$ cat src/rtl/mem_access_unit_pkg.sv
// Shared definitions for the MEM-stage load/store unit: bus widths, funct3 width
// codes, FSM state encoding and the request legality check.
package mem_access_unit_pkg;

    localparam int RAMAddrBus = 32;
    localparam int RAMDataBus = 32;

    localparam logic [RAMDataBus-1:0] ZeroWord = '0;

    localparam logic [2:0] LSU_B  = 3'b000;
    localparam logic [2:0] LSU_H  = 3'b001;
    localparam logic [2:0] LSU_W  = 3'b010;
    localparam logic [2:0] LSU_BU = 3'b100;
    localparam logic [2:0] LSU_HU = 3'b101;

    typedef enum logic [2:0] {
        ST_IDLE   = 3'd0,
        ST_LD     = 3'd1,
        ST_ST_WR  = 3'd2,
        ST_RMW_RD = 3'd3,
        ST_RMW_WR = 3'd4,
        ST_RESP   = 3'd5
    } lsu_state_t;

    // High when a request is misaligned for its width or uses an illegal funct3
    // (011, 11x, or an unsigned width on a store).
    function automatic logic req_is_err(input logic       we,
                                        input logic [2:0] funct3,
                                        input logic [1:0] addr_lo);
        logic bad;
        case (funct3)
            LSU_B:   bad = 1'b0;
            LSU_H:   bad = addr_lo[0];
            LSU_W:   bad = (addr_lo != 2'b00);
            LSU_BU:  bad = we;
            LSU_HU:  bad = we | addr_lo[0];
            default: bad = 1'b1;
        endcase
        return bad;
    endfunction

endpackage

$ cat src/rtl/mem_access_unit_lane_align.sv
// Combinational lane logic: load byte/halfword extraction with sign or zero
// extension, and sub-word store merge into a previously read word.
module lsu_lane_align
    import mem_access_unit_pkg::*;
(
    input  logic [2:0]            funct3,
    input  logic [1:0]            addr_lo,
    input  logic [RAMDataBus-1:0] rd_word,
    input  logic [15:0]           st_lo,
    output logic [RAMDataBus-1:0] ld_data,
    output logic [RAMDataBus-1:0] merge_word
);

    logic [7:0]  ld_byte;
    logic [15:0] ld_half;
    logic [3:0]  byte_en;
    logic [31:0] st_rep;

    always_comb begin
        case (addr_lo)
            2'd0:    ld_byte = rd_word[7:0];
            2'd1:    ld_byte = rd_word[15:8];
            2'd2:    ld_byte = rd_word[23:16];
            default: ld_byte = rd_word[31:24];
        endcase
        ld_half = addr_lo[1] ? rd_word[31:16] : rd_word[15:0];
    end

    always_comb begin
        case (funct3)
            LSU_B:   ld_data = {{24{ld_byte[7]}}, ld_byte};
            LSU_BU:  ld_data = {24'd0, ld_byte};
            LSU_H:   ld_data = {{16{ld_half[15]}}, ld_half};
            LSU_HU:  ld_data = {16'd0, ld_half};
            LSU_W:   ld_data = rd_word;
            default: ld_data = ZeroWord;
        endcase
    end

    // Store data is replicated across all lanes; byte_en picks which lanes take it.
    always_comb begin
        if (funct3[0]) begin
            byte_en = addr_lo[1] ? 4'b1100 : 4'b0011;
            st_rep  = {2{st_lo}};
        end else begin
            byte_en = 4'b0001 << addr_lo;
            st_rep  = {4{st_lo[7:0]}};
        end
    end

    genvar gi;
    generate
        for (gi = 0; gi < 4; gi++) begin : g_lane
            assign merge_word[gi*8 +: 8] = byte_en[gi] ? st_rep[gi*8 +: 8]
                                                       : rd_word[gi*8 +: 8];
        end
    endgenerate

endmodule

$ cat src/rtl/mem_access_unit.sv
// MEM-stage initiator for the word-wide data RAM: one request at a time,
// sub-word loads with extension, sub-word stores via read-modify-write.
module mem_access_unit
    import mem_access_unit_pkg::*;
#(
    parameter int ADDR_W = RAMAddrBus,
    parameter int DATA_W = RAMDataBus
) (
    input  logic              i_Clk,
    input  logic              i_reset,
    input  logic              i_req_valid,
    output logic              o_req_ready,
    input  logic              i_req_we,
    input  logic [2:0]        i_req_funct3,
    input  logic [ADDR_W-1:0] i_req_addr,
    input  logic [DATA_W-1:0] i_req_wdata,
    output logic              o_rsp_valid,
    input  logic              i_rsp_ready,
    output logic [DATA_W-1:0] o_rsp_data,
    output logic              o_rsp_err,
    output logic [ADDR_W-1:0] o_ram_r_addr,
    input  logic [DATA_W-1:0] i_ram_r_data,
    output logic              o_ram_we,
    output logic [ADDR_W-1:0] o_ram_w_addr,
    output logic [DATA_W-1:0] o_ram_w_data
);

    lsu_state_t state_reg;
    lsu_state_t state_next;

    logic [2:0]        funct3_reg;
    logic [ADDR_W-1:0] addr_reg;
    logic [DATA_W-1:0] wdata_reg;
    logic [DATA_W-1:0] merge_reg;
    logic [DATA_W-1:0] rsp_data_reg;
    logic              rsp_err_reg;

    logic              accept;
    logic              req_err;
    logic [ADDR_W-1:0] word_addr;
    logic [DATA_W-1:0] align_rd_word;
    logic [DATA_W-1:0] ld_data;
    logic [DATA_W-1:0] merge_word;

    assign accept    = i_req_valid && (state_reg == ST_IDLE);
    assign req_err   = req_is_err(i_req_we, i_req_funct3, i_req_addr[1:0]);
    assign word_addr = {addr_reg[ADDR_W-1:2], 2'b00};

    // Loads extract from the live RAM word; the merge works on the captured one.
    assign align_rd_word = (state_reg == ST_RMW_WR) ? merge_reg : i_ram_r_data;

    lsu_lane_align u_lane_align (
        .funct3     (funct3_reg),
        .addr_lo    (addr_reg[1:0]),
        .rd_word    (align_rd_word),
        .st_lo      (wdata_reg[15:0]),
        .ld_data    (ld_data),
        .merge_word (merge_word)
    );

    always_ff @(posedge i_Clk or posedge i_reset) begin
        if (i_reset) begin
            state_reg <= ST_IDLE;
        end else begin
            state_reg <= state_next;
        end
    end

    always_comb begin
        state_next = state_reg;
        case (state_reg)
            ST_IDLE: begin
                if (accept) begin
                    if (req_err)                    state_next = ST_RESP;
                    else if (!i_req_we)             state_next = ST_LD;
                    else if (i_req_funct3 == LSU_W) state_next = ST_ST_WR;
                    else                            state_next = ST_RMW_RD;
                end
            end
            ST_LD:     state_next = ST_RESP;
            ST_ST_WR:  state_next = ST_RESP;
            ST_RMW_RD: state_next = ST_RMW_WR;
            ST_RMW_WR: state_next = ST_RESP;
            ST_RESP:   if (i_rsp_ready) state_next = ST_IDLE;
            default:   state_next = ST_IDLE;
        endcase
    end

    always_comb begin
        o_req_ready  = 1'b0;
        o_rsp_valid  = 1'b0;
        o_ram_r_addr = '0;
        o_ram_we     = 1'b0;
        o_ram_w_addr = '0;
        o_ram_w_data = ZeroWord;
        case (state_reg)
            ST_IDLE:   o_req_ready = ~i_reset;
            ST_LD:     o_ram_r_addr = word_addr;
            ST_RMW_RD: o_ram_r_addr = word_addr;
            ST_ST_WR: begin
                o_ram_we     = 1'b1;
                o_ram_w_addr = word_addr;
                o_ram_w_data = wdata_reg;
            end
            ST_RMW_WR: begin
                o_ram_we     = 1'b1;
                o_ram_w_addr = word_addr;
                o_ram_w_data = merge_word;
            end
            ST_RESP:   o_rsp_valid = 1'b1;
            default:   o_req_ready = 1'b0;
        endcase
    end

    // Response data is cleared on accept so stores and errors return zero.
    always_ff @(posedge i_Clk or posedge i_reset) begin
        if (i_reset) begin
            funct3_reg   <= 3'd0;
            addr_reg     <= '0;
            wdata_reg    <= ZeroWord;
            merge_reg    <= ZeroWord;
            rsp_data_reg <= ZeroWord;
            rsp_err_reg  <= 1'b0;
        end else begin
            if (accept) begin
                funct3_reg   <= i_req_funct3;
                addr_reg     <= i_req_addr;
                wdata_reg    <= i_req_wdata;
                rsp_data_reg <= ZeroWord;
                rsp_err_reg  <= req_err;
            end
            if (state_reg == ST_LD) begin
                rsp_data_reg <= ld_data;
            end
            if (state_reg == ST_RMW_RD) begin
                merge_reg <= i_ram_r_data;
            end
        end
    end

    assign o_rsp_data = rsp_data_reg;
    assign o_rsp_err  = rsp_err_reg;

endmodule

$ cat config.mk
export PLATFORM = asap7
export DESIGN_NAME = mem_access_unit
export DESIGN_NICKNAME = d
export VERILOG_FILES = /design/src/rtl/mem_access_unit_pkg.sv /design/src/rtl/mem_access_unit_lane_align.sv /design/src/rtl/mem_access_unit.sv
export SDC_FILE = /design/constraint.sdc
export NUM_CORES = 1
export LEC_CHECK = 0
export BUFFER_PORTS_ARGS = -buffer_cell BUFx2_ASAP7_75t_R
export CORE_MARGIN = 0.75
export CORE_UTILIZATION = 41
export CORNER = BC
export DETAILED_ROUTE_END_ITERATION = 16
export PLACE_DENSITY = 0.67
export SYNTH_ARGS = -nofsm -noshare
export SYNTH_HDL_FRONTEND = slang
export SYNTH_HIERARCHICAL = 1
export SYNTH_MINIMUM_KEEP_SIZE = 0
export SYNTH_SLANG_ARGS = --single-unit
$ cat constraint.sdc
# times in ps, capacitances in fF
create_clock -name i_Clk -period 820 [get_ports i_Clk]
set_clock_uncertainty 10 [all_clocks]
set_input_delay 246 -clock i_Clk [delete_from_list [all_inputs] [get_ports i_Clk]]
set_output_delay 246 -clock i_Clk [all_outputs]
set_load 0.5 [all_outputs]
$ cat asap7_excerpts/config.mk
# From asap7/config.mk (excerpt)
# The design's config.mk overrides what is set with ?=.
export DONT_USE_CELLS          = *x1p*_ASAP7* *xp*_ASAP7*
export DONT_USE_CELLS          += SDF* ICG*
export IO_PLACER_H             ?= M4
export IO_PLACER_V             ?= M5
export MIN_ROUTING_LAYER       ?= M2
export MIN_CLK_ROUTING_LAYER   ?= M4
export MAX_ROUTING_LAYER       ?= M7
$ cat asap7_excerpts/tech.lef
# From asap7/lef/asap7_tech_1x_201209.lef (excerpt)
LAYER M2
  TYPE ROUTING ;
  DIRECTION HORIZONTAL ;
  WIDTH 0.018 ;
  PITCH 0.045 0.036 ;
END M2
LAYER M3
  TYPE ROUTING ;
  DIRECTION VERTICAL ;
  PITCH 0.036 ;
  WIDTH 0.018 ;
END M3
LAYER M4
  TYPE ROUTING ;
  DIRECTION HORIZONTAL ;
  PITCH 0.048 ;
  WIDTH 0.024 ;
END M4
LAYER M5
  TYPE ROUTING ;
  DIRECTION VERTICAL ;
  PITCH 0.048 ;
  WIDTH 0.024 ;
END M5
LAYER M6
  TYPE ROUTING ;
  DIRECTION HORIZONTAL ;
  PITCH 0.064 ;
  WIDTH 0.032 ;
END M6
LAYER M7
  TYPE ROUTING ;
  DIRECTION VERTICAL ;
  PITCH 0.064 ;
  WIDTH 0.032 ;
  TYPE ROUTING ;
  DIRECTION VERTICAL ;
END M7
# From asap7/lef/asap7sc7p5t_28_R_1x_220121a.lef (excerpt)
SITE asap7sc7p5t
  CLASS CORE ;
  SIZE 0.054 BY 0.270 ;
END asap7sc7p5t
$ cat asap7_excerpts/setRC.tcl
# From asap7/setRC.tcl (excerpt)
# kohm/um and fF/um, for estimates until the routed wires are extracted.
set_layer_rc -layer M2 -resistance 4.62311E-02 -capacitance 1.84542E-01
set_layer_rc -layer M3 -resistance 3.63251E-02 -capacitance 1.53955E-01
set_layer_rc -layer M4 -resistance 2.03083E-02 -capacitance 1.89434E-01
set_layer_rc -layer M5 -resistance 1.93005E-02 -capacitance 1.71593E-01
set_layer_rc -layer M6 -resistance 1.18619E-02 -capacitance 1.76146E-01
set_layer_rc -layer M7 -resistance 1.25311E-02 -capacitance 1.47030E-01
set_wire_rc -signal -resistance 3.23151E-02 -capacitance 1.73323E-01
set_wire_rc -clock -resistance 5.13971E-02 -capacitance 1.44549E-01
$ cat asap7_excerpts/cells.lib
/* An excerpt, not the whole library; the values are those that the flow read. It holds, for a
   selection of cell families, the type with the most total area after synthesis of run 1. It also
   covers part of the worst setup path after layout of run 1. Delay tables are given for some arcs
   of that path. Where several tables fit an arc's edges, the slowest sets its delay; tables that
   set no delay on this path are left out. Units and nominal conditions, the same in each file, are
   given once. Other cells, attributes and tables are omitted. */
/* asap7/lib/NLDM/asap7sc7p5t_AO_RVT_FF_nldm_211120.lib.gz */
library (asap7sc7p5t_AO_RVT_FF_nldm_211120) {
  delay_model : table_lookup;
  capacitive_load_unit (1,ff);
  leakage_power_unit : "1pW";
  time_unit : "1ps";
  voltage_unit : "1V";
  nom_temperature : 0;
  nom_voltage : 0.77;
  operating_conditions (PVT_0P77V_0C) {
    process : 1;
    temperature : 0;
    voltage : 0.77;
  }
  lu_table_template (delay_template_7x7_x1) {
    variable_1 : input_net_transition;
    variable_2 : total_output_net_capacitance;
  }
  cell (AO21x1_ASAP7_75t_R) {
    area : 0.08748;
    pin (Y) {
      direction : output;
      function : "(A1 * A2) + (B)";
      timing () {
        related_pin : "B";
        timing_sense : positive_unate;
        timing_type : combinational;
        when : "(!A1 * A2)";
        cell_fall (delay_template_7x7_x1) {
          index_1 ("5, 10, 20, 40, 80, 160, 320");
          index_2 ("0.72, 1.44, 2.88, 5.76, 11.52, 23.04, 46.08");
          values ( \
            "14.9859, 17.1689, 20.9613, 27.8794, 41.2786, 67.9014, 121.083", \
            "16.1007, 18.2854, 22.0666, 28.9953, 42.4014, 69.0261, 122.209", \
            "18.1893, 20.3957, 24.1997, 31.1317, 44.5267, 71.1549, 124.335", \
            "21.4145, 23.7052, 27.5874, 34.5734, 48.0512, 74.688, 127.859", \
            "26.231, 28.6314, 32.6428, 39.769, 53.2913, 80.0352, 133.199", \
            "33.7709, 36.3984, 40.5847, 47.8101, 61.3779, 88.0961, 141.433", \
            "45.2899, 48.1824, 52.787, 60.49, 74.245, 101.124, 154.347" \
          );
        }
      }
    }
    pin (A1) {
      direction : input;
      capacitance : 0.620008;
    }
    pin (A2) {
      direction : input;
      capacitance : 0.634173;
    }
    pin (B) {
      direction : input;
      capacitance : 0.634463;
    }
  }
  cell (AO32x1_ASAP7_75t_R) {
    area : 0.11664;
    leakage_power () {
      value : 81.0493;
    }
    pin (Y) {
      direction : output;
      function : "(A1 * A2 * A3) + (B1 * B2)";
    }
    pin (A1) {
      direction : input;
      capacitance : 0.555933;
    }
    pin (A2) {
      direction : input;
      capacitance : 0.469737;
    }
    pin (A3) {
      direction : input;
      capacitance : 0.517448;
    }
    pin (B1) {
      direction : input;
      capacitance : 0.485909;
    }
    pin (B2) {
      direction : input;
      capacitance : 0.443089;
    }
  }
}
/* asap7/lib/NLDM/asap7sc7p5t_INVBUF_RVT_FF_nldm_220122.lib.gz */
library (asap7sc7p5t_INVBUF_RVT_FF_nldm_211120) {
  lu_table_template (delay_template_7x7_x1) {
    variable_1 : input_net_transition;
    variable_2 : total_output_net_capacitance;
  }
  cell (BUFx2_ASAP7_75t_R) {
    area : 0.0729;
    pin (Y) {
      direction : output;
      function : "A";
      timing () {
        related_pin : "A";
        timing_sense : positive_unate;
        timing_type : combinational;
        cell_fall (delay_template_7x7_x1) {
          index_1 ("5, 10, 20, 40, 80, 160, 320");
          index_2 ("1.44, 2.88, 5.76, 11.52, 23.04, 46.08, 92.16");
          values ( \
            "13.3951, 15.6055, 19.421, 26.363, 39.8217, 66.6058, 120.096", \
            "15.033, 17.2451, 21.0313, 27.9712, 41.4448, 68.2199, 121.71", \
            "18.1586, 20.3794, 24.1683, 31.066, 44.5322, 71.325, 124.821", \
            "22.9131, 25.2633, 29.1814, 36.1697, 49.6531, 76.4239, 129.922", \
            "29.5341, 32.0679, 36.0939, 43.2757, 56.7233, 83.4518, 136.725", \
            "38.7051, 41.5085, 45.8997, 53.2235, 66.7106, 93.3994, 146.873", \
            "51.8613, 55.0698, 59.9474, 67.7138, 81.4166, 108.192, 161.789" \
          );
        }
      }
    }
    pin (A) {
      direction : input;
      capacitance : 0.577042;
    }
  }
}
/* asap7/lib/NLDM/asap7sc7p5t_OA_RVT_FF_nldm_211120.lib.gz */
library (asap7sc7p5t_OA_RVT_FF_nldm_211120) {
  cell (OA21x2_ASAP7_75t_R) {
    area : 0.10206;
    leakage_power () {
      value : 118.393;
    }
    pin (Y) {
      direction : output;
      function : "(A1 * B) + (A2 * B)";
    }
    pin (A1) {
      direction : input;
      capacitance : 0.618357;
    }
    pin (A2) {
      direction : input;
      capacitance : 0.64849;
    }
    pin (B) {
      direction : input;
      capacitance : 0.636321;
    }
  }
}
/* asap7/lib/NLDM/asap7sc7p5t_SIMPLE_RVT_FF_nldm_211120.lib.gz */
library (asap7sc7p5t_SIMPLE_RVT_FF_nldm_250407) {
  lu_table_template (delay_template_7x7) {
    variable_1 : input_net_transition;
    variable_2 : total_output_net_capacitance;
  }
  cell (AND2x2_ASAP7_75t_R) {
    area : 0.08748;
    pin (Y) {
      direction : output;
      function : "(A * B)";
      timing () {
        related_pin : "B";
        timing_sense : positive_unate;
        timing_type : combinational;
        cell_fall (delay_template_7x7) {
          index_1 ("5, 10, 20, 40, 80, 160, 320");
          index_2 ("1.44, 2.88, 5.76, 11.52, 23.04, 46.08, 92.16");
          values ( \
            "13.9294, 16.1726, 19.993, 26.9498, 40.448, 67.2566, 120.767", \
            "15.5715, 17.8149, 21.6388, 28.6146, 42.1023, 68.8939, 122.448", \
            "18.7696, 20.9977, 24.8384, 31.8057, 45.2973, 72.1149, 125.675", \
            "23.5796, 25.9486, 29.8863, 36.932, 50.426, 77.243, 130.764", \
            "30.38, 32.9329, 37.0757, 44.2087, 57.7727, 84.57, 138.107", \
            "40.1348, 43.0062, 47.404, 54.7516, 68.3536, 95.1079, 148.678", \
            "54.5025, 57.6843, 62.6229, 70.5026, 84.3015, 110.899, 164.382" \
          );
        }
      }
    }
    pin (A) {
      direction : input;
      capacitance : 0.565527;
    }
    pin (B) {
      direction : input;
      capacitance : 0.577011;
    }
  }
  cell (NOR2x1_ASAP7_75t_R) {
    area : 0.08748;
    cell_leakage_power : 45.8729;
    leakage_power () {
      value : 45.8729;
    }
    pin (Y) {
      direction : output;
      function : "(!A * !B)";
    }
    pin (A) {
      direction : input;
      capacitance : 1.08944;
    }
    pin (B) {
      direction : input;
      capacitance : 1.10419;
    }
  }
}
/* asap7/lib/NLDM/asap7sc7p5t_SEQ_RVT_FF_nldm_220123.lib */
library (asap7sc7p5t_SEQ_RVT_FF_nldm_220123) {
  cell (DFFASRHQNx1_ASAP7_75t_R) {
    area : 0.37908;
    leakage_power () {
      value : 190.671;
    }
    pin (QN) {
      direction : output;
      function : "IQN";
    }
    pin (CLK) {
      direction : input;
      capacitance : 0.503152;
    }
    pin (D) {
      direction : input;
      capacitance : 0.623429;
    }
    pin (RESETN) {
      direction : input;
      capacitance : 0.802909;
    }
    pin (SETN) {
      direction : input;
      capacitance : 1.16446;
    }
    ff (IQN,IQNN) {
      clear : "!SETN";
      clocked_on : "CLK";
      next_state : "!D";
      preset : "!RESETN";
    }
  }
}
**Word-level counts from Yosys, hierarchy flattened**

Index checks and enable logic that the tools add are counted.

- Memories kept: 0
- Register bits after elaboration: 135
- Memory bits (writable): 0
- Memory bits (read-only): 0
- Bits in latches: 0

- Multiplexer cells: 26
- Bitwise operators: 2
- Div/mod/pow operators: 0
- Multipliers: 0
- Shift-type cells: 1
- Equality and inequality tests: 17
- Add/sub/neg operators: 0
- Order comparisons: 0
- Reduce and logical (&&, ||, !) cells: 11

Operator list:

| cell | number |
|---|---|
| two-way mux 32 bit | 6 |
| case mux 32 bit (5 select lines) | 1 |
| case mux 32 bit (2 select lines) | 1 |
| two-way mux 8 bit | 4 |
| case mux 8 bit (3 select lines) | 1 |
| equality test 3 bit (second input constant) | 6 |
| two-way mux 16 bit | 1 |
| equality test 3 x 2 -> 1 bit (second input constant) | 4 |
| case mux 3 bit (4 select lines) | 1 |
| equality test 3 x 1 -> 1 bit (second input constant) | 3 |
| logical NOT 3 bit | 3 |
| two-way mux 3 bit | 3 |
| two-way mux 4 bit | 2 |
| case mux 1 bit (5 select lines) | 1 |
| two-way mux 1 bit | 4 |
| inequality test 2 bit (second input constant) | 2 |
| nonzero test 2 bit | 2 |
| OR reduction 2 bit | 2 |
| left shift 1 x 2 -> 4 bit (first input constant) | 1 |
| OR reduction 3 bit | 1 |
| equality test 2 x 1 -> 1 bit (second input constant) | 1 |
| equality test 2 bit (second input constant) | 1 |
| logical NOT 2 bit | 1 |
| two-way mux 2 bit | 1 |
| 4 further kinds | 4 |

**Depth between registers and ports, before layout**

Gate-level depths: netlist of run 1.

- Depth after elaboration: 6
- Gate-level depth with buffers: 12
- Depth with buffers taken out: 9

**Modules after synthesis**

The synthesis of run 1 kept the hierarchy.

By module, submodules not included:

| module | area each (um2) | sequential area each (um2) | cells each | times used |
|---|---|---|---|---|
| mem_access_unit | 103.737 | 51.176 | 722 | 1 |
| lsu_lane_align | 20.966 | 0.000 | 218 | 1 |

**Worst setup path after synthesis of run 1**

Ideal clock, no wire load.

- Kind: input-to-output
- Start: input port i_reset
- End: output port o_req_ready
- Data arrival time: 576.5 ps
- Buffers on the path: 0
- Setup slack: -12.5 ps
- Stages on the path: 2
- Cell sequence: INVx1 -> AND2x2

- Word-level cells in the longest chain between the ends: 2

RTL lines:

| element | line | text |
|---|---|---|
| start, declared | mem_access_unit.sv:10 | `input logic i_reset,` |
| NOT 1 bit | mem_access_unit.sv:97 | `ST_IDLE: o_req_ready = ~i_reset;` |
| two-way mux 1 bit | mem_access_unit.sv:96 | `case (state_reg)` |
| end, declared | mem_access_unit.sv:12 | `output logic o_req_ready,` |

Every way passes these cells.

**Worst setup path after layout of run 1**

- Start: register state_reg[1]
- End: output port o_ram_w_data[31]

- Word-level cells in the longest chain between the ends: 4
- Elaborated cells on any way between the ends: 5
- Classes of those cells: 2 x eq/ne; 3 x mux

RTL lines:

| element | line | text |
|---|---|---|
| start, declared | mem_access_unit.sv:28 | `lsu_state_t state_reg;` |
| start signal, assigned | mem_access_unit.sv:65 | `state_reg <= state_next;` |
| equality test 3 bit | mem_access_unit.sv:50 | `assign align_rd_word = (state_reg == ST_RMW_WR) ? merge_reg : i_ram_r_data;` |
| two-way mux 32 bit | mem_access_unit.sv:50 |  |
| net align_rd_word[31] | mem_access_unit.sv:41 | `logic [DATA_W-1:0] align_rd_word;` |
| two-way mux 8 bit | mem_access_unit_lane_align.sv:54 | `assign merge_word[gi*8 +: 8] = byte_en[gi] ? st_rep[gi*8 +: 8]` |
| net merge_word[31] | mem_access_unit.sv:43 | `logic [DATA_W-1:0] merge_word;` |
| case mux 32 bit (2 select lines) | mem_access_unit.sv:96 |  |
| end, declared | mem_access_unit.sv:25 | `output logic [DATA_W-1:0] o_ram_w_data` |

The timed path passes the listed nets, and every way through them passes these cells.

**Cells and area after synthesis of run 1, for the excerpt's cell types**

Instances and area:

| cell | number | total area (um2) |
|---|---|---|
| DFFASRHQNx1 | 135 | 51.176 |
| NOR2x1 | 131 | 11.460 |
| OA21x2 | 103 | 10.512 |
| AO32x1 | 67 | 7.815 |
| AO21x1 | 87 | 7.611 |
| AND2x2 | 62 | 5.424 |
| BUFx2 | 41 | 2.989 |
| types not in the excerpt (28) | 314 | 27.717 |
| total | 940 | 124.703 |

**Cell delays on the worst setup path of the routed design of run 1**

Loads are pin plus wire capacitance. Wire resistance can move a delay away from a plain table lookup.

- Kind: reg-to-output
- Launch clock arrival: 61.7 ps

Arc by arc:

| cell | timing arc | transitions | input wire delay (ps) | slew at the input (ps) | fanout | load (fF) | cell delay (ps) | output arrival (ps) |
|---|---|---|---|---|---|---|---|---|
| DFFASRHQNx1 | CLK->QN | rise->fall | 0.0 | 12.1 | 1 | 0.70 | 38.5 | 100.2 |
| BUFx3 | A->Y | fall->fall | 0.0 | 14.0 | 40 | 29.50 | 35.2 | 135.4 |
| AND2x2 | B->Y | fall->fall | 2.6 | 57.7 | 35 | 26.42 | 52.1 | 190.2 |
| NAND2x2 | B->Y | fall->rise | 7.0 | 79.6 | 64 | 61.82 | 94.6 | 291.8 |
| NOR2x1 | B->Y | rise->fall | 37.6 | 241.2 | 1 | 0.67 | 20.5 | 349.9 |
| AO21x1 | B->Y | fall->fall | 0.0 | 31.8 | 4 | 4.27 | 29.2 | 379.1 |
| AO21x1 | A1->Y | fall->fall | 0.9 | 28.0 | 1 | 0.87 | 20.7 | 400.8 |
| AO32x1 | A2->Y | fall->fall | 0.1 | 8.3 | 1 | 0.99 | 21.9 | 422.7 |
| BUFx2 | A->Y | fall->fall | 0.1 | 11.1 | 1 | 0.68 | 14.2 | 437.1 |

- Data arrival time: 437.1 ps
- Required time: 564.0 ps
- Setup slack: 126.9 ps

==> impl_results.rst, run 1 <==
.. list-table::
   :header-rows: 1

   * - Metric
     - Value
   * - DR vias
     - 9966
   * - Internal Power
     - 0.000993 W
   * - Max-capacitance violation count
     - 0
   * - Wire length of the first global-routing pass
     - 4850 µm
   * - Cell taking the most area after synthesis
     - DFFASRHQNx1
   * - Top cell by count, worst path
     - AO21x1
   * - Clock latency on the worst-skew pair
     - 64 ps
   * - Site row count
     - 64
   * - Overall Global Routing Usage
     - 10.6%
   * - Number of setup violations in the final report
     - 0
   * - Clock-pin slew on the worst setup and hold paths
     - 12 ps
   * - Ratio of total power to cell area
     - 10800 nW/µm²
   * - Slack of the critical path
     - 127 ps
   * - Chip Height
     - 18.9 µm
   * - Via count normalized by instance count
     - 7.14
   * - Detailed-route wire length
     - 3210 µm
   * - Reg2reg end
     - o_rsp_data[13]
   * - Psw
     - 0.000626 W
   * - Quantity of I/O buffers inserted on ports
     - 231
   * - Vias in the first global route
     - 8905
   * - Endpoint required time on the critical path
     - 564 ps
   * - Number of cells on the worst reg-to-reg path
     - 9
   * - # IOs
     - 236
   * - Average routed wire per standard cell
     - 2.30 µm
   * - Number of diodes
     - 0
   * - CP Class
     - flip-flop to primary output
   * - Top cells by area, synth
     - DFFASRHQNx1 41%, NOR2x1 9.2%, OA21x2 8.4%
   * - Post-CTS Setup Bufs
     - 0
   * - Cell at the root of the clock tree
     - BUFx4
   * - Sequential power share
     - 27.9%
   * - Result of the run
     - complete, no violations
   * - Slew @ Worst Pin
     - 262 ps
   * - Final Cycle Share
     - 84.5%
   * - Unrepaired setup endpoints after global routing
     - no
   * - M4 WL post-DR
     - 358 µm
   * - Number of max-slew violations in the final report
     - 0
   * - Hold Crit Endpoint
     - o_rsp_err
   * - Slowest stage delay, CP
     - 95 ps
   * - Headroom to the max-slew limit
     - 18.0%
   * - Internal reg-to-reg setup slack
     - 346 ps
   * - Capturing element type of the critical path
     - primary output
   * - Total clock sinks
     - 135
   * - Routability Congestion
     - 0.626
   * - Depth of the worst hold-timing path
     - 2
   * - Violation count after the first detailed-route iteration
     - 347
   * - Depth of the CTS H-tree
     - 4
   * - Count of final hold-check violations
     - 0
   * - Uppermost metal layer occupied by signal nets
     - M5
   * - Final sum of negative setup slack
     - 0 ps
   * - Max clock buf depth
     - 2
   * - Clock group share of total power
     - 16.4%
   * - Initial DRT Pass Iterations
     - 4
   * - Number of distinct library cells after synthesis
     - 35
   * - Hold Crit Class
     - flip-flop to flip-flop
   * - Fin crit period
     - 693 ps
   * - Worst IR Drop VDD
     - 3070 µV
   * - Area of the core region
     - 300 µm²
   * - Synthesized instance count
     - 940
   * - Post-synth top area share
     - 41.0%
   * - Prevailing post-synth register cell
     - DFFASRHQNx1
   * - Startpoint of the worst hold path
     - o_rsp_err
   * - Final antenna-violating net count
     - 0
   * - Initial core utilization
     - 41.5%
   * - Detail Route M3 WL
     - 1540 µm
   * - Pin count of the biggest net entering global routing
     - 102
   * - Number of buffers created by CTS
     - 17
   * - Origin of the critical flop-to-flop path
     - state_reg[1]
   * - Share of layout cells above drive strength 1
     - 40.6%
   * - Total Nets Final
     - 1358
   * - Most frequent cell after synthesis
     - DFFASRHQNx1
   * - Overflow after GRT
     - 0
   * - Leakage power figure
     - 77.5 nW
   * - Width of the die
     - 18.9 µm
   * - Fmax
     - 1440 MHz
   * - Synth cell count leaders
     - 135 x DFFASRHQNx1, 131 x NOR2x1, 103 x OA21x2
   * - CTS-repair resized insts
     - 0
   * - Area growth, synth to finish
     - 20.0%
   * - Placement-stage worst setup slack
     - 214 ps
   * - Placed wire-length estimate
     - 2380 µm
   * - Crit Path Max Fanout
     - 64
   * - Sum of routed wire segments on M2
     - 1190 µm
   * - Signal arrival time at the worst endpoint
     - 437 ps
   * - Switching portion of total power
     - 38.7%
   * - TritonCTS clock tree
     - built
   * - Mapped Avg Cell Area
     - 0.133 µm²
   * - Crit path launch type
     - flip-flop
   * - Number of synthesized register bits
     - 135
   * - Critical-path cell with the highest stage delay
     - NAND2x2
   * - Hold Buf Count CTS
     - 0
   * - Sequential cell area fraction in the yosys report
     - 41.0%
   * - Yosys warning count
     - 33
   * - Top delay family on crit path
     - simple AND/OR/NAND/NOR gates
   * - Summed instance area of the synthesized netlist
     - 125 µm²
   * - Fraction of registers with async set or reset after synthesis
     - 100%
   * - # DRC
     - 0
   * - Sum of buffers and inverters on the critical path
     - 2
   * - Logic gate share of total power
     - 55.7%
   * - Crit path cell chain
     - BUFx3 -> AND2x2 -> NAND2x2 -> NOR2x1 -> AO21x1 -> AO21x1 -> AO32x1 -> BUFx2
   * - Overall die area
     - 359 µm²
power groups by stage:
stage | sequential [W] | clock (W) | combinational (W)
after CTS | 0.000452 | 0.000268 | 0.000897
after floorplan | 0.000446 | 0 | 0.000730
after global placement | 0.000456 | 0 | 0.000895
after detailed placement | 0.000457 | 0 | 0.000894
final | 0.000451 | 0.000266 | 0.000902
after global routing | 0.000457 | 0.000276 | 0.000938
tightest hold or removal path, cell delays in order, from the launching register on:
cell and delay, ps:
DFFASRHQNx1 38, INVx1 8, AO21x1 15
logic make-up (layout without fill, tap and decap cells):
family,after synthesis,count (layout),synth area share (%)
other,2,139,0.0702
buffers and inverters,158,348,9.05
DFF,135,135,41.0
AOI/OAI and AO/OA,285,285,24.2
and+or+nand+nor,360,360,25.6
worst max path at each step:
stage | startpoint | to | slack (ps) | cells past startpoint
after floorplan | i_reset | o_req_ready | 139 | 2
after global placement | state_reg[1] | o_ram_w_data[9] | 216 | 8
after detailed placement | state_reg[1] | o_ram_w_data[9] | 214 | 8
after CTS | state_reg[1] | o_ram_w_data[9] | 146 | 8
after global routing | state_reg[1] | o_ram_w_data[31] | 115 | 8
final | state_reg[1] | o_ram_w_data[31] | 127 | 8
cell type report:
cell class | count | area (µm²)
fill | 1687 | 151
inverter | 81 | 3.66
clock buffer | 21 | 4.24
sequential | 135 | 51.2
clock inverter | 11 | 1.21
timing repair buffer | 235 | 17.4
tap | 128 | 3.73
tie | 139 | 6.08
multi-input combinational | 645 | 62.2
layout by cell type, fill, tap and decap left out, drive strengths merged, types with 3 or more instances in the layout:
master / instances
AND2: 62
AND3: 26
AO21: 87
AO211: 3
AO221: 14
AO32: 67
BUF: 256
DFFASRHQN: 135
INV: 91
NAND2: 70
NOR2: 131
OA21: 103
OA211: 7
OR2: 42
OR3: 26
TIEHI: 135
TIELO: 4
per-stage QoR:
stage / cell area [µm²] / std cells / total power [W] / utilization (%) / hold WS (ps)
final: 150 / 1395 / 0.00162 / 49.8 / 38.1
after global routing: 150 / 1395 / 0.00167 / 49.8 / 40.1
after CTS: 150 / 1395 / 0.00162 / 49.8 / 38.4
after detailed placement: 144 / 1363 / 0.00135 / 48.0 / 38.2
after global placement: 144 / 1362 / 0.00135 / 47.9 / 38.0
after floorplan: 131 / 1077 / 0.00118 / - / 36.7
metal layers:
| layer | track usage, % | vias up |
|---|---|---|
| M1 | - | 3681 |
| M2 | 25.1 | 5391 |
| M3 | 21.0 | 758 |
| M4 | 2.86 | 136 |
| M5 | 3.14 | 0 |
| M6 | 0 | 0 |
| M7 | 0 | - |
Note: power is estimated with default switching activity, not from simulation.
==> run 2: changes to the inputs <==
Clock period 820 ps to 610 ps, I/O delays scaled along.
==> impl_results.rst, run 2 (synthesized netlist as in run 1, its figures left out) <==
.. list-table::
   :header-rows: 1

   * - Metric
     - Value
   * - Routability Congestion
     - 0.599 (-4.4%)
   * - Top cell by count, worst path
     - AO21x1
   * - Initial DRT Pass Iterations
     - 4 (unchanged)
   * - Hold Buf Count CTS
     - 0 (unchanged)
   * - Total clock sinks
     - 135 (unchanged)
   * - Final Cycle Share
     - 90.2%
   * - Share of layout cells above drive strength 1
     - 40.8% (+0.14 points)
   * - Number of setup violations in the final report
     - 0 (unchanged)
   * - Slack of the critical path
     - 59.5 ps (-67.4 ps)
   * - Number of cells on the worst reg-to-reg path
     - 9 (unchanged)
   * - Fin crit period
     - 550 ps
   * - Detailed-route wire length
     - 3110 µm (-3.2%)
   * - Final antenna-violating net count
     - 0 (unchanged)
   * - Leakage power figure
     - 77.2 nW (-0.39%)
   * - Overall die area
     - 359 µm² (unchanged)
   * - Headroom to the max-slew limit
     - 17.4% (-0.61 points)
   * - Leading cell type in the layout, fill and taps excluded
     - BUFx2
   * - DR vias
     - 9966 (unchanged)
   * - Detail Route M3 WL
     - 1440 µm (-6.7%)
   * - Endpoint required time on the critical path
     - 417 ps (-147 ps)
   * - Critical-path cell with the highest stage delay
     - DFFASRHQNx1
   * - Hold Crit Class
     - flip-flop to flip-flop
   * - Wire length of the first global-routing pass
     - 4720 µm (-2.5%)
   * - Sum of routed wire segments on M2
     - 1210 µm (+1.3%)
   * - Capturing element type of the critical path
     - primary output
   * - Chip Height
     - 18.9 µm (unchanged)
   * - Pin count of the biggest net entering global routing
     - 103 (+0.98%)
   * - Crit path launch type
     - flip-flop
   * - M4 WL post-DR
     - 352 µm (-1.7%)
   * - Worst IR Drop VDD
     - 3340 µV (+8.5%)
   * - Max clock buf depth
     - 2 (unchanged)
   * - Cell at the root of the clock tree
     - BUFx4
   * - Crit path cell chain
     - INVx4 -> NAND2x2 -> BUFx6f -> NOR2x1 -> AO21x1 -> AO21x1 -> AO32x1 -> BUFx2
   * - Area growth, synth to finish
     - 19.7%
   * - Fmax
     - 1820 MHz
   * - Depth of the worst hold-timing path
     - 2 (unchanged)
   * - Count of final hold-check violations
     - 0 (unchanged)
   * - Total Nets Final
     - 1362 (+0.29%)
   * - Number of max-slew violations in the final report
     - 0 (unchanged)
   * - Slowest stage delay, CP
     - 71 ps (-24 ps)
   * - Width of the die
     - 18.9 µm (unchanged)
   * - Result of the run
     - complete, no violations
   * - Via count normalized by instance count
     - 7.13 (-0.21%)
   * - Slew @ Worst Pin
     - 264 ps (+1.94 ps)
   * - Clock-pin slew on the worst setup and hold paths
     - 12 ps (about the same)
   * - Quantity of I/O buffers inserted on ports
     - 231 (unchanged)
   * - Unrepaired setup endpoints after global routing
     - no
   * - Crit Path Max Fanout
     - 64 (unchanged)
   * - Area of the core region
     - 300 µm² (unchanged)
   * - Overflow after GRT
     - 0 (unchanged)
   * - Placement-stage worst setup slack
     - 138 ps (-76.1 ps)
   * - CP Class
     - flip-flop to primary output
   * - Finished Core Util
     - 49.7% (-0.15 points)
   * - Max-capacitance violation count
     - 0 (unchanged)
   * - Number of diodes
     - 0 (unchanged)
   * - TritonCTS clock tree
     - built
   * - Site row count
     - 64 (unchanged)
   * - # DRC
     - 0 (unchanged)
   * - Average routed wire per standard cell
     - 2.23 µm (-3.4%)
   * - Leading cell types in the layout, fill and taps excluded
     - 231 x BUFx2, 135 x DFFASRHQNx1, 135 x TIEHIx1
   * - Worst hold-check slack
     - 38.0 ps (-0.0298 ps)
   * - # IOs
     - 236 (unchanged)
   * - Number of buffers created by CTS
     - 17 (unchanged)
   * - Final sum of negative setup slack
     - 0 ps (unchanged)
   * - Post-route total power
     - 0.00212 W (+31%)
   * - Depth of the CTS H-tree
     - 4 (unchanged)
   * - Placed wire-length estimate
     - 2270 µm (-4.4%)
   * - Ratio of total power to cell area
     - 14200 nW/µm² (+32%)
   * - Overall Global Routing Usage
     - 10.3% (-0.32 points)
   * - Violation count after the first detailed-route iteration
     - 401 (+16%)
   * - Vias in the first global route
     - 8801 (-1.2%)
   * - CTS-repair resized insts
     - 0 (unchanged)
   * - Initial core utilization
     - 41.5% (unchanged)
   * - Signal arrival time at the worst endpoint
     - 357 ps (-80 ps)
   * - Clock latency on the worst-skew pair
     - 64 ps (about the same)
   * - Post-CTS Setup Bufs
     - 0 (unchanged)
run 2: cell types whose count changed in the layout (fill, tap and decap cells not counted):
cell / change
BUFx3: +3
INVx3: +1
BUFx12f: -1
BUFx6f: +2
BUFx12: -3
INVx5: +2
CKINVDCx5p33: -1
run 2: critical path: cells and delay by family, from the launching register on:
| family | cells | cell delay, ps |
|---|---|---|
| AND/OR/NAND/NOR | 2 | 36 |
| flip-flops | 1 | 71 |
| buffers and inverters | 3 | 83 |
| AO/OA/AOI/OAI | 3 | 71 |
run 2: path summary, 6_finish.rpt:
check	start	endpoint	slack (ps)
setup / recovery	state_reg[2]	o_ram_w_data[26]	60
hold / removal	o_rsp_err	o_rsp_err	38
setup reg to reg	state_reg[2]	o_rsp_data[11]	216
hold reg to reg	o_rsp_err	o_rsp_err	38
max in group asynchronous	i_reset	merge_reg[11]	331
min in group asynchronous	i_reset	addr_reg[18]	119
run 2: power by group:
part           internal, W  switching, W  total (W)
clock network     0.000176      0.000149   0.000325
registers         0.000501      0.000104   0.000605
logic             0.000613      0.000582    0.00120
run 2: routing by layer:
metal | global-route usage [%] | part of all wire, % | vias up
M7 | 0 | 0 | -
M6 | 0 | 0 | 0
M5 | 2.80 | 3.6 | 0
M4 | 2.98 | 11 | 138
M3 | 19.5 | 46 | 770
M2 | 25.5 | 39 | 5370
M1 | - | - | 3688
run 2: layout make-up:
class / count / area, µm²
clock inverters: 13 / 1.17
tie cells: 139 / 6.08
inverters: 81 / 3.66
clock buffers: 18 / 3.54
repair buffers: 239 / 17.7
multi-input cells: 645 / 62.2
flip-flops and latches: 135 / 51.2
well taps: 128 / 3.73
fillers: 1709 / 151
run 2: metrics by stage:
stage	instance area, µm²	std cells
floorplan	131	1077
global placement	145	1367
detailed placement	145	1367
CTS	149	1398
global route	149	1398
finish	149	1398
==> run 3: changes to the inputs <==
Settings changed: BUFFER_PORTS_ARGS -buffer_cell BUFx2_ASAP7_75t_R to not set, CTS_BUF_LIST set to BUFx16f_ASAP7_75t_R, DONT_BUFFER_PORTS set to 1, GPL_TIMING_DRIVEN set to 0, PLACE_DENSITY 0.67 to not set.
==> impl_results.rst, run 3 (synthesized netlist as in run 1, its figures left out) <==
.. list-table::
   :header-rows: 1

   * - Metric
     - Value
   * - Internal reg-to-reg setup slack
     - 277 ps (+61 ps)
   * - Via count normalized by instance count
     - 7.50 (+5.1%)
   * - Number of filler instances in the final layout
     - 1657 (-3.0%)
   * - Fin crit period
     - 503 ps (-47.1 ps)
   * - Ratio of total power to cell area
     - 15300 nW/µm² (+7.2%)
   * - Capturing element type of the critical path
     - primary output
   * - Endpoint required time on the critical path
     - 417 ps (about the same)
   * - Slew @ Worst Pin
     - 137 ps (-128 ps)
   * - Total clock sinks
     - 135 (unchanged)
   * - Fmax
     - 1990 MHz (+9.4%)
   * - Detailed-route wire length
     - 3300 µm (+6.2%)
   * - Vias in the first global route
     - 8354 (-5.1%)
   * - Clock latency on the worst-skew pair
     - 48 ps (-16 ps)
   * - Overall Global Routing Usage
     - 11.1% (+0.76 points)
   * - Total Nets Final
     - 1202 (-12%)
   * - Signal arrival time at the worst endpoint
     - 310 ps (-47 ps)
   * - Number of diodes
     - 0 (unchanged)
   * - # IOs
     - 236 (unchanged)
   * - Placement-stage worst setup slack
     - 119 ps (-18.8 ps)
   * - Hold Buf Count CTS
     - 0 (unchanged)
   * - Reg2reg end
     - o_rsp_data[10]
   * - Final antenna-violating net count
     - 0 (unchanged)
   * - Share of layout cells above drive strength 1
     - 32.0% (-8.7 points)
   * - Final sum of negative setup slack
     - 0 ps (unchanged)
   * - Average routed wire per standard cell
     - 2.67 µm (+20%)
   * - Routability Congestion
     - 0.580 (-3.2%)
   * - Violation count after the first detailed-route iteration
     - 352 (-12%)
   * - Number of cells on the worst reg-to-reg path
     - 10 (+1)
   * - Wire length of the first global-routing pass
     - 4900 µm (+3.7%)
   * - CTS-repair resized insts
     - 0 (unchanged)
   * - Startpoint of the worst hold path
     - wdata_reg[26]
   * - DR vias
     - 9287 (-6.8%)
   * - Area growth, synth to finish
     - 13.6%
   * - Leakage power figure
     - 77.0 nW (-0.23%)
   * - Crit path launch type
     - input pin
   * - Crit Path Max Fanout
     - 46 (-28%)
   * - Result of the run
     - complete, no violations
   * - Number of buffers created by CTS
     - 17 (unchanged)
   * - Unrepaired setup endpoints after global routing
     - no
   * - Initial DRT Pass Iterations
     - 5 (+1)
   * - Post-CTS Setup Bufs
     - 0 (unchanged)
   * - Initial core utilization
     - 41.5% (unchanged)
   * - Headroom to the max-slew limit
     - 57.2% (+40 points)
   * - Post-route total power
     - 0.00216 W (+1.8%)
   * - Post-Place Cell Area
     - 135 µm² (-6.5%)
   * - Area of the core region
     - 300 µm² (unchanged)
   * - Overall die area
     - 359 µm² (unchanged)
   * - Slack of the critical path
     - 107 ps (+47.1 ps)
   * - Chip Height
     - 18.9 µm (unchanged)
   * - Worst hold-check slack
     - 39.0 ps (+0.990 ps)
   * - Cell at the root of the clock tree
     - BUFx16f
   * - TritonCTS clock tree
     - built
   * - Origin of the critical flop-to-flop path
     - state_reg[0]
   * - Max-capacitance violation count
     - 0 (unchanged)
   * - Hold Crit Endpoint
     - wdata_reg[26]
   * - Post-layout instance area
     - 142 µm² (-5.1%)
   * - Site row count
     - 64 (unchanged)
   * - Number of max-slew violations in the final report
     - 0 (unchanged)
   * - Hold Crit Class
     - flip-flop to flip-flop
   * - Count of final hold-check violations
     - 0 (unchanged)
   * - Quantity of I/O buffers inserted on ports
     - 0 (-100%)
   * - Pin count of the biggest net entering global routing
     - 53 (-49%)
   * - # DRC
     - 0 (unchanged)
   * - Clock-pin slew on the worst setup and hold paths
     - 9 ps (-2 ps)
   * - Final Cycle Share
     - 82.5% (-7.7 points)
   * - Overflow after GRT
     - 0 (unchanged)
   * - Leading cell types in the layout, fill and taps excluded
     - 135 x DFFASRHQNx1, 135 x TIEHIx1, 131 x NOR2x1
   * - Worst IR Drop VDD
     - 5030 µV (+51%)
   * - Max clock buf depth
     - 2 (unchanged)
   * - Width of the die
     - 18.9 µm (unchanged)
   * - Placed wire-length estimate
     - 2500 µm (+9.9%)
   * - Number of setup violations in the final report
     - 0 (unchanged)
   * - Depth of the worst hold-timing path
     - 2 (unchanged)
   * - CP Class
     - input pin to primary output
   * - Depth of the CTS H-tree
     - 4 (unchanged)
==> run 3: cell types whose count changed in the layout (fill, tap and decap cells not counted), sizes merged <==
cell,delta
BUF,-161
INV,+2
==> run 3: worst max-delay path: stages <==
cell	delay, ps
INVx3	22
BUFx16f	37
AND2x2	29
==> run 3: cell type report <==
class | count | area [µm²] | share of cell area [%]
timing repair buffer | 2 | 0.642 | 0.453
sequential | 135 | 51.2 | 36.1
multi-input combinational | 645 | 62.2 | 43.9
clock buffer | 17 | 5.45 | 3.85
clock inverter | 15 | 1.09 | 0.772
tap | 128 | 3.73 | 2.64
tie | 139 | 6.08 | 4.29
buffer | 77 | 7.65 | 5.40
inverter | 81 | 3.66 | 2.58
==> run 3: worst max-delay path by stage <==
stage          startpoint           to  slack [ps]  depth (start not counted)
2_1_floorplan     i_reset  o_req_ready          55                          2
3_3_place_gp      i_reset  o_req_ready          -7                          2
3_5_place_dp      i_reset  o_req_ready         119                          3
4_1_cts           i_reset  o_req_ready         120                          3
5_1_grt           i_reset  o_req_ready         108                          3
6_report          i_reset  o_req_ready         107                          3
==> run 3: power by group <==
| part | internal, W | switching, W |
|---|---|---|
| combinational | 0.000551 | 0.000577 |
| sequential | 0.000502 | 0.0000999 |
| clock | 0.000265 | 0.000166 |
==> run 3: metrics by stage <==
stage	std cells	utilization (%)
2_1_floorplan	1077	-
3_3_place_gp	1205	44.7
3_5_place_dp	1207	45.0
4_1_cts	1239	47.1
5_1_grt	1239	47.1
6_report	1239	47.1
==> run 3: routing by layer <==
metal / up-vias / track usage, % / wire [µm]
M1: 3369 / - / -
M2: 5143 / 25.1 / 1250
M3: 640 / 21.4 / 1550
M4: 135 / 4.24 / 363
M5: 0 / 3.67 / 138
M6: 0 / 0 / 0
M7: - / 0 / 0
